File: src/rtl/sdram_port_arbiter.sv
// Two-port round-robin arbiter in front of a single-transaction SDRAM controller.
// Each port holds a request until it gets a one-cycle ack. The winning port's
// command is latched, so the controller address and data stay stable for the whole
// transaction. Read data is captured into that port's ordata register.
//
// Ports:
//   iclk, ireset                     clock, asynchronous active-high reset
//   pN_ireq/iwe/iaddress/iwdata      port N request, direction, address, write data
//   pN_ordata, pN_oack               port N read data (held), completion pulse
//   owrite_req/address/data          write command to the controller
//   iwrite_ack                       controller write-done pulse
//   oread_req/address                read command to the controller
//   iread_data, iread_ack            controller read data and read-done pulse
//   ogrant                           port owning the current or last transaction
//   obusy                            high whenever the FSM is not in IDLE
//   otimeout                         sticky flag, set when the ack wait exceeds ACK_TIMEOUT
module sdram_port_arbiter #(
    parameter int unsigned ACK_TIMEOUT = 1023
) (
    input  logic         iclk,
    input  logic         ireset,
    input  logic         p0_ireq,
    input  logic         p0_iwe,
    input  logic [21:0]  p0_iaddress,
    input  logic [127:0] p0_iwdata,
    output logic [127:0] p0_ordata,
    output logic         p0_oack,
    input  logic         p1_ireq,
    input  logic         p1_iwe,
    input  logic [21:0]  p1_iaddress,
    input  logic [127:0] p1_iwdata,
    output logic [127:0] p1_ordata,
    output logic         p1_oack,
    output logic         owrite_req,
    output logic [21:0]  owrite_address,
    output logic [127:0] owrite_data,
    input  logic         iwrite_ack,
    output logic         oread_req,
    output logic [21:0]  oread_address,
    input  logic [127:0] iread_data,
    input  logic         iread_ack,
    output logic         ogrant,
    output logic         obusy,
    output logic         otimeout
);

    localparam int unsigned AW    = 22;
    localparam int unsigned DW    = 128;
    localparam int unsigned CNT_W = (ACK_TIMEOUT < 1) ? 1 : $clog2(ACK_TIMEOUT + 1);

    typedef enum logic [1:0] {
        ST_IDLE  = 2'd0,
        ST_ISSUE = 2'd1,
        ST_WAIT  = 2'd2,
        ST_DONE  = 2'd3
    } state_t;

    state_t             r_state;
    logic               r_we;
    logic [AW-1:0]      r_addr;
    logic [DW-1:0]      r_wdata;
    logic [DW-1:0]      r_rdata0;
    logic [DW-1:0]      r_rdata1;
    logic               r_ack0;
    logic               r_ack1;
    logic               r_grant;
    logic               r_last;
    logic [CNT_W-1:0]   r_cnt;
    logic               r_timeout;

    logic w_req_any;
    logic w_winner;
    logic w_in_wait;
    logic w_ack_match;

    // Round robin: on contention the port that did not win last time goes first
    assign w_req_any   = p0_ireq | p1_ireq;
    assign w_winner    = (p0_ireq & p1_ireq) ? ~r_last : ~p0_ireq;
    assign w_in_wait   = (r_state == ST_WAIT);
    assign w_ack_match = r_we ? iwrite_ack : iread_ack;

    // State, latched command, read data capture, ack pulses and timeout tracking
    always_ff @(posedge iclk or posedge ireset) begin
        if (ireset) begin
            r_state   <= ST_IDLE;
            r_we      <= 1'b0;
            r_addr    <= '0;
            r_wdata   <= '0;
            r_rdata0  <= '0;
            r_rdata1  <= '0;
            r_ack0    <= 1'b0;
            r_ack1    <= 1'b0;
            r_grant   <= 1'b0;
            r_last    <= 1'b1;
            r_cnt     <= '0;
            r_timeout <= 1'b0;
        end else begin
            r_ack0 <= 1'b0;
            r_ack1 <= 1'b0;
            case (r_state)
                ST_IDLE: begin
                    if (w_req_any) begin
                        r_grant <= w_winner;
                        r_last  <= w_winner;
                        r_we    <= w_winner ? p1_iwe      : p0_iwe;
                        r_addr  <= w_winner ? p1_iaddress : p0_iaddress;
                        r_wdata <= w_winner ? p1_iwdata   : p0_iwdata;
                        r_cnt   <= '0;
                        r_state <= ST_ISSUE;
                    end
                end
                ST_ISSUE: r_state <= ST_WAIT;
                ST_WAIT: begin
                    if (w_ack_match) begin
                        if (!r_we) begin
                            if (r_grant) r_rdata1 <= iread_data;
                            else         r_rdata0 <= iread_data;
                        end
                        if (r_grant) r_ack1 <= 1'b1;
                        else         r_ack0 <= 1'b1;
                        r_state <= ST_DONE;
                    end else begin
                        // Saturating count; the flag stays set until reset
                        if (r_cnt != CNT_W'(ACK_TIMEOUT))
                            r_cnt <= r_cnt + CNT_W'(1);
                        if (r_cnt >= CNT_W'(ACK_TIMEOUT - 1))
                            r_timeout <= 1'b1;
                    end
                end
                ST_DONE: r_state <= ST_IDLE;
                default: r_state <= ST_IDLE;
            endcase
        end
    end

    // Requests drop combinationally with the ack so the controller never re-issues
    assign owrite_req     = w_in_wait &  r_we & ~iwrite_ack;
    assign oread_req      = w_in_wait & ~r_we & ~iread_ack;
    assign owrite_address = r_addr;
    assign oread_address  = r_addr;
    assign owrite_data    = r_wdata;

    assign p0_ordata = r_rdata0;
    assign p1_ordata = r_rdata1;
    assign p0_oack   = r_ack0;
    assign p1_oack   = r_ack1;
    assign ogrant    = r_grant;
    assign obusy     = (r_state != ST_IDLE);
    assign otimeout  = r_timeout;

endmodule

File: config.mk
export PLATFORM = ihp-sg13g2
export DESIGN_NAME = sdram_port_arbiter
export DESIGN_NICKNAME = d
export VERILOG_FILES = /design/src/rtl/sdram_port_arbiter.sv
export SDC_FILE = /design/constraint.sdc
export NUM_CORES = 1
export LEC_CHECK = 0
export ABC_AREA = 1
export BUFFER_PORTS_ARGS = -buffer_cell sg13g2_buf_2
export CAP_MARGIN = 20
export CORE_ASPECT_RATIO = 0.8
export CORE_UTILIZATION = 35
export CTS_BUF_LIST = sg13g2_buf_8 sg13g2_buf_16
export CTS_CLUSTER_DIAMETER = 150
export DETAILED_ROUTE_END_ITERATION = 6
export PLACE_DENSITY_LB_ADDON = 0.2
export SLEW_MARGIN = 5
export SYNTH_ARGS = -nofsm -noshare
export SYNTH_HDL_FRONTEND = slang
export SYNTH_SLANG_ARGS = --single-unit
File: constraint.sdc
create_clock -name iclk -period 25.4 [get_ports iclk]
set_clock_uncertainty 0.05 [all_clocks]
set_input_delay 5.08 -clock iclk [delete_from_list [all_inputs] [get_ports iclk]]
set_output_delay 5.08 -clock iclk [all_outputs]
set_load 0.01 [all_outputs]
==> flow_summary.toml, run 1 <==
[run_status]
outcome = "complete, no violations"

[critical_path]
critical_path.cell_chain = "buf_2, nor3_1, buf_2"
cp-start-kind = "input pin"
ff2ff_path_depth = 16
critPathMaxStageDelay_ps = 120
cp_common_cell = "buf_2"
crit_buf_inv = 2
cp_max_fo = 2
cp.required_ps = 20270
end_kind = "output port"
r2r_slack_ps = 22800
rr_endpoint = "p1_ordata[81]$_DFFE_PP0P_"
r2r-start = "r_state[0]$_DFFE_PP0P_"
criticalPathCategory = "input pin to output port"
critPathTopFamily = "buffers and inverters"
crit_slowest_cell = "buf_2"
crit_arrival_ps = 5390

[yosys]
syn-instance-count = 1896
synth_warnings = 1
syn_avg_cell_area_sq_um = 17.5
muxShareOfSynthArea = 0
synthXorXnorAreaFrac = 0.000438
synth_nets = 2332
synth-seq-cells = 424
synth_compound_gate_area_share = 0.0757
synthDistinctLibCells = 23
synth_comb_area_leader = "simple AND/OR/NAND/NOR gates"
yosysSeqAreaShare = 0.627
synth-simple-area-share = 0.212
synth_area_sq_um = 33100

[global_routing]
overflow = 0
grt_pass1_vias = 17567
grt_start_max_net_pins = 9
antenna_found_initial = 0
grt.total_usage = 0.102
grt_pass1_wl_mm = 137

[worst_hold_path]
whs_path_depth = 1
hp-class = "flop to flop"
whs_endpoint = "otimeout$_DFFE_PP0P_"
hp-start = "otimeout$_DFFE_PP0P_"

[route]
dr.pass1.iters = 4
route.vias.total = 16578
drcViolationCount = 0
drt_iter0_markers = 779
avgViaCountPerCell = 5.66
antenna_left = 0
routed_wl_mm = 96.4
wl_per_cell_um = 32.9

[power]
power.leakage_uw = 3.40
sw_frac_of_total = 0.263
p_int_uw = 2010
comb_power_share = 0.258
pwr-share-seq = 0.533
p_clk_frac = 0.209
powerDensity_nw_per_um2 = 62.6
power.total_uw = 2730
vdd_ir_drop_max_v = 0.00204
switching_power_uw = 719

[timing]
max_freq_ghz = 0.0950
rsz0062_at_grt = "false"
finalCritPeriodShare = 0.414
tightest_slew_ps = 261
setup_ws_ps = 14880
setup_viol_count_final = 0
timing_hold_violations_final = 0
period_minus_slack_ps = 10520
setup-tns-final_ps = 0
drv_slew = 0
drv_fanout = 0
max_slew_margin = 0.896

[final_layout]
layout_common_cells = "870 x buf_2, 596 x nand2_1, 424 x dfrbpq_1, 231 x buf_1, 162 x nand3_1"
utilization = 0.467
layout.nets = 3365
fill_cells = 5603
final_cells = 2930
area_delta_synth_final_pct = 31.7
diodes = 0
drive_gt1_frac = 0.325
final_common_cell = "buf_2"

[placed_design]
io_buffers = 870
hpwlAfterDp_mm = 81.1
gp_congestion = 0.618
dp_cells = 2865
dpl_worst_slack_ps = 14870

[floorplan]
dieArea_sq_um = 118000
ioPinCount = 871
core-area_sq_um = 93500
start_util = 0.354
die_h_um = 310
taps = 0
rows = 72
die_x_um = 379

[clock_tree]
cts_tree = "done"
cts_hold_buf = 0
htree_levels = 3
path_clk_slew_ps = 20
clock_path_buffers = 3
cts.sinks = 424
numCtsBuffers = 62
cts_resized = 0
clockRootBuffer = "buf_16"
clock_latency_ps = 290
postCtsSetupRepairBufs = 0

[flow_run]
max_cap_viol_count = 0
## area by class of cell
cell class	instances	area [sq um]	share of cell area
Inverter	147	811	0.0186
Sequential cell	424	20800	0.476
Timing Repair Buffer	1101	9570	0.219
Clock buffer	65	2950	0.0675
Multi-Input combinational cell	1193	9550	0.219
## state kept, by name, summed over array words and instances (netlist names), 2 cells and up
signal,count
p1_ordata,128
r_cnt,10
r_state,2
oread_address,22
p0_ordata,128
owrite_data,128
## synthesized netlist by cell type
library cell,n,area (sq um)
inv_1,143,778
a21oi_1,137,1240
nor3_1,5,45.4
buf_16,2,90.7
nand3_1,162,1470
a21o_1,2,25.4
buf_2,19,172
xor2_1,1,14.5
inv_2,3,21.8
nor2_1,133,965
nand2_1,596,4330
dfrbpq_1,424,20800
nor2b_1,2,18.1
buf_4,16,232
o21ai_1,135,1220
nand2_2,8,87.1
nand2b_1,4,36.3
nand3b_1,2,25.4
a21oi_2,1,14.5
buf_8,50,1180
inv_4,1,10.9
buf_1,45,327
nor2_2,5,54.4
## through the flow
| step | hold WS, ps | instance area [sq um] |
|---|---|---|
| after floorplan | 221 | 33100 |
| after global routing | 253 | 43600 |
| after detailed placement | 227 | 40700 |
| final | 229 | 43600 |
| after CTS | 234 | 43600 |
| after global placement | 225 | 40700 |
## metal layers
layer   up-vias  GRT usage  share of wire  wire [um]
Metal1     8402          -              -          -
Metal2     7896      0.250           0.53      51300
Metal3      280      0.164           0.44      42600
Metal4        0    0.00173          0.026       2530
Metal5        -          0              0          0
## cell families (layout without fill, tap and decap cells)
logic type / after synthesis / count (layout)
and+or+nand+nor: 917 / 917
AOI/OAI and AO/OA: 275 / 275
xor gates and xnor gates: 1 / 1
buffers and inverters: 279 / 1313
DFF: 424 / 424
## worst max-delay path by stage
stage	start	to	slack, ps	depth (start not counted)
after global placement	iread_ack	oread_req	14870	3
after global routing	iread_ack	oread_req	14830	3
final	iread_ack	oread_req	14880	3
after detailed placement	iread_ack	oread_req	14870	3
after CTS	iread_ack	oread_req	14860	3
after floorplan	ireset	ogrant$_DFFE_PP0P_	12930	1
## power groups by stage
stage,clock network [uW],logic [uW],registers [uW]
after floorplan,0,293,1520
after CTS,577,711,1460
after global placement,0,698,1460
after global routing,602,774,1480
final,571,705,1460
after detailed placement,0,711,1460
No activity file was read; power rests on OpenSTA's default activity.
==> inputs of run 2 (changes only) <==
==> constraint.sdc (replaced) <==
create_clock -name iclk -period 10.6 [get_ports iclk]
set_clock_uncertainty 0.05 [all_clocks]
set_input_delay 2.12 -clock iclk [delete_from_list [all_inputs] [get_ports iclk]]
set_output_delay 2.12 -clock iclk [all_outputs]
set_load 0.01 [all_outputs]
==> run 2 against run 1 <==
  * Utilization about the same
  * Total power rose by 140%
  * Final cell count about the same
  * Via count up 0.14%
  * Worst setup slack got worse by 8900 ps
  * Final area about the same
  * Critical path type unchanged
  * Highest routed layer is now Metal5
==> flow_summary.toml, run 2 (same netlist as run 1, synthesis figures left out) <==
[timing]
setup_viol_count_final = 0
whs_ps = 232
drv_fanout = 0
rsz0062_at_grt = "false"
max_freq_ghz = 0.218
max_slew_margin = 0.894
tightest_slew_ps = 266
finalCritPeriodShare = 0.433
setup_ws_ps = 6010
setup-tns-final_ps = 0
drv_slew = 0
period_minus_slack_ps = 4590
timing_hold_violations_final = 0

[power]
switching_power_uw = 1720
p_clk_frac = 0.209
p_int_uw = 4820
sw_frac_of_total = 0.263
powerDensity_nw_per_um2 = 150
pwr-share-seq = 0.534
vdd_ir_drop_max_v = 0.00492
comb_power_share = 0.257
power.leakage_uw = 3.40

[critical_path]
r2r-start = "r_state[0]$_DFFE_PP0P_"
criticalPathCategory = "input pin to output port"
r2r_slack_ps = 7900
cp-start-kind = "input pin"
ff2ff_path_depth = 17
crit_arrival_ps = 2420
end_kind = "output port"
cp.required_ps = 8430
crit_end = "oread_req"
cp_max_fo = 2
crit_start = "iread_ack"
rr_endpoint = "p1_ordata[72]$_DFFE_PP0P_"

[clock_tree]
clockRootBuffer = "buf_16"
cts_hold_buf = 0
cts.sinks = 424
path_clk_slew_ps = 20
clock_path_buffers = 3
cts_tree = "done"
postCtsSetupRepairBufs = 0
cts_resized = 0
clock_latency_ps = 290
numCtsBuffers = 62
htree_levels = 3

[floorplan]
rows = 72
die_h_um = 310
dieArea_sq_um = 118000
die_x_um = 379
start_util = 0.354
ioPinCount = 871
taps = 0
core-area_sq_um = 93500

[route]
route.vias.total = 16602
dr.pass1.iters = 6
route.metal4.wl_mm = 2.52
routed_wl_mm = 96.1
drt_iter0_markers = 813
drcViolationCount = 0
wl_metal2_mm = 51.3
wl_metal3_mm = 42.2
wl_per_cell_um = 32.8
antenna_left = 0
avgViaCountPerCell = 5.67

[final_layout]
layout_common_cells = "870 x buf_2, 596 x nand2_1, 424 x dfrbpq_1, 230 x buf_1, 162 x nand3_1"
final_cells = 2929
drive_gt1_frac = 0.325
area_delta_synth_final_pct = 31.7
layout.nets = 3364
final_common_cell = "buf_2"
diodes = 0
fin_area_sq_um = 43600

[placed_design]
gp_congestion = 0.617
dpl_worst_slack_ps = 6000
hpwlAfterDp_mm = 80.7
io_buffers = 870
dp_cells = 2864
dpl_cell_area_sq_um = 40700

[global_routing]
overflow = 0
antenna_found_initial = 0
grt_start_max_net_pins = 9
grt_pass1_wl_mm = 137
grt.total_usage = 0.102
grt_pass1_vias = 17524

[run_status]
outcome = "complete, no violations"

[worst_hold_path]
hp-class = "flop to flop"
hp-start = "otimeout$_DFFE_PP0P_"

[flow_run]
max_cap_viol_count = 0
## run 2: cell types whose count changed in the layout (fill, tap and decap cells not counted)
cell   change
buf_1      -1
## run 2: per-layer routing
layer	vias to the layer above	global-route usage	part of all wire
Metal4	2	0.00141	0.026
Metal2	7910	0.249	0.53
Metal5	-	0	0.000031
Metal3	287	0.163	0.44
Metal1	8403	-	-
## run 2: per-stage QoR
step,util,power [uW]
6_report,0.467,6540
5_1_grt,0.467,6840
4_1_cts,0.467,6580
3_5_place_dp,0.435,5200
3_3_place_gp,0.435,5180
2_1_floorplan,-,4330
## run 2: worst min path at each step
| stage | cells past startpoint | endpoint |
|---|---|---|
| 2_1_floorplan | 2 | r_cnt[8]$_DFFE_PP0P_ |
| 3_3_place_gp | 1 | otimeout$_DFFE_PP0P_ |
| 3_5_place_dp | 1 | otimeout$_DFFE_PP0P_ |
| 4_1_cts | 1 | otimeout$_DFFE_PP0P_ |
| 5_1_grt | 1 | otimeout$_DFFE_PP0P_ |
| 6_report | 1 | otimeout$_DFFE_PP0P_ |
## run 2: power by group through the flow
stage	clock network [uW]	logic (uW)	registers [uW]
floorplan	0	701	3630
global placement	0	1670	3500
CTS	1380	1700	3500
global route	1440	1850	3560
finish	1370	1680	3490
detailed placement	0	1700	3510
## run 2: area by class of cell
type | count | area [sq um]
inverters | 147 | 811
clock buffers | 65 | 2950
flip-flops and latches | 424 | 20800
multi-input cells | 1193 | 9550
repair buffers | 1100 | 9560
fillers | 5562 | 49900
## run 2: critical path: stages
cell    delay (ps)
buf_2           70
nor3_1         110
buf_2          120
==> inputs of run 3 (changes only) <==
==> constraint.sdc (replaced) <==
create_clock -name iclk -period 4 [get_ports iclk]
set_clock_uncertainty 0.05 [all_clocks]
set_input_delay 0.8 -clock iclk [delete_from_list [all_inputs] [get_ports iclk]]
set_output_delay 0.8 -clock iclk [all_outputs]
set_load 0.01 [all_outputs]
==> run 3 against run 2 <==
  * Global-route usage about the same
  * Non-clock buffer count down 3
  * Worst setup slack worse by 4100 ps
  * Combinational power rose to 2.6 times the previous value
  * Largest cell class unchanged
  * Utilization about the same
  * Sequential share of layout area about the same
  * Register-to-register slack worse by 5700 ps
  * Critical endpoint unchanged
  * Highest routed layer is now Metal4
  * Clock power rose to 2.6 times the previous value
==> flow_summary.toml, run 3 (same netlist as run 1, synthesis figures left out) <==
[timing]
setup_ws_ps = 1920
setup-tns-final_ps = 0
tightest_slew_ps = 289
whs_ps = 239
timing_hold_violations_final = 0
period_minus_slack_ps = 2080
max_slew_margin = 0.885
drv_fanout = 0
rsz0062_at_grt = "false"
max_freq_ghz = 0.480
drv_slew = 0
finalCritPeriodShare = 0.521
setup_viol_count_final = 0

[final_layout]
drive_gt1_frac = 0.328
final_common_cell = "buf_2"
utilization = 0.467
fill_cells = 5547
layout.nets = 3361
area_delta_synth_final_pct = 31.7
fin_area_sq_um = 43600
layout_common_cells = "875 x buf_2, 596 x nand2_1, 424 x dfrbpq_1, 222 x buf_1, 162 x nand3_1"
diodes = 0

[route]
avgViaCountPerCell = 5.56
wl_metal3_mm = 43.1
antenna_left = 0
wl_metal2_mm = 51.0
drcViolationCount = 0
dr.pass1.iters = 5
routed_wl_mm = 96.0
route.vias.total = 16269
top_layer = "Metal4"
drt_iter0_markers = 780
route.metal4.wl_mm = 1.86
wl_per_cell_um = 32.8

[critical_path]
r2r-start = "r_state[0]$_DFFE_PP0P_"
cp.required_ps = 3150
crit_start = "iread_ack"
criticalPathCategory = "input pin to output port"
cp-start-kind = "input pin"
crit_arrival_ps = 1230
end_kind = "output port"
cp_max_fo = 2

[placed_design]
dpl_worst_slack_ps = 1630
dpl_cell_area_sq_um = 40700
gp_congestion = 0.616
hpwlAfterDp_mm = 80.6
io_buffers = 870

[power]
power.leakage_uw = 3.41
powerDensity_nw_per_um2 = 397
vdd_ir_drop_max_v = 0.00967

[worst_hold_path]
hp-start = "p0_ordata[84]$_DFFE_PP0P_"
hp-class = "flop to flop"

[clock_tree]
cts_resized = 0
path_clk_slew_ps = 30
clockRootBuffer = "buf_16"
postCtsSetupRepairBufs = 0
clock_latency_ps = 280
numCtsBuffers = 62
htree_levels = 3
cts.sinks = 424
cts_hold_buf = 0
clock_path_buffers = 3
cts_tree = "done"

[global_routing]
antenna_found_initial = 0
overflow = 0
grt_pass1_vias = 17553
grt_pass1_wl_mm = 136
grt.total_usage = 0.102
grt_start_max_net_pins = 9

[floorplan]
dieArea_sq_um = 118000
taps = 0
core-area_sq_um = 93500
die_h_um = 310
die_x_um = 379
start_util = 0.354
ioPinCount = 871
rows = 72

[run_status]
outcome = "complete, no violations"

[flow_run]
max_cap_viol_count = 0
-- run 3: changes by cell type in the layout (fill, tap and decap cells not counted), sizes merged --
cell	before	now
buf	1165	1162
-- run 3: cell type report --
type | instances | area [sq um] | share of cell area
Clock buffer | 65 | 2950 | 0.0676
Inverter | 147 | 816 | 0.0187
Timing Repair Buffer | 1097 | 9550 | 0.219
Multi-Input combinational cell | 1193 | 9550 | 0.219
Sequential cell | 424 | 20800 | 0.476
-- run 3: metrics by stage --
stage	std cells	total power [uW]
global route	2926	18100
detailed placement	2861	13800
global placement	2861	13700
floorplan	1896	11300
finish	2926	17300
CTS	2926	17400
-- run 3: worst paths after layout --
path	end	slack, ps	cells after the start
worst max-delay path	oread_req	1920	3
worst min-delay path	p0_ordata[84]$_DFFE_PP0P_	240	2
worst max register to register	p1_ordata[117]$_DFFE_PP0P_	2200	12
worst min register to register	p0_ordata[84]$_DFFE_PP0P_	240	2
max in group asynchronous	r_state[1]$_DFFE_PP0P_	2120	6
min in group asynchronous	p0_ordata[15]$_DFFE_PP0P_	880	3
-- run 3: report_power, final --
| part | switching, uW | internal (uW) |
|---|---|---|
| Clock | 1250 | 2360 |
| Combinational | 2480 | 1930 |
| Sequential | 821 | 8470 |
| Total | 4550 | 12800 |
-- run 3: layer usage --
metal	vias to the layer above	GRT usage
Metal5	-	0
Metal4	0	0.00300
Metal3	211	0.166
Metal2	7668	0.244
Metal1	8390	-
-- run 3: critical path, cell delays in order --
cell and delay [ps]:
buf_2 80, nor3_1 210, buf_2 150
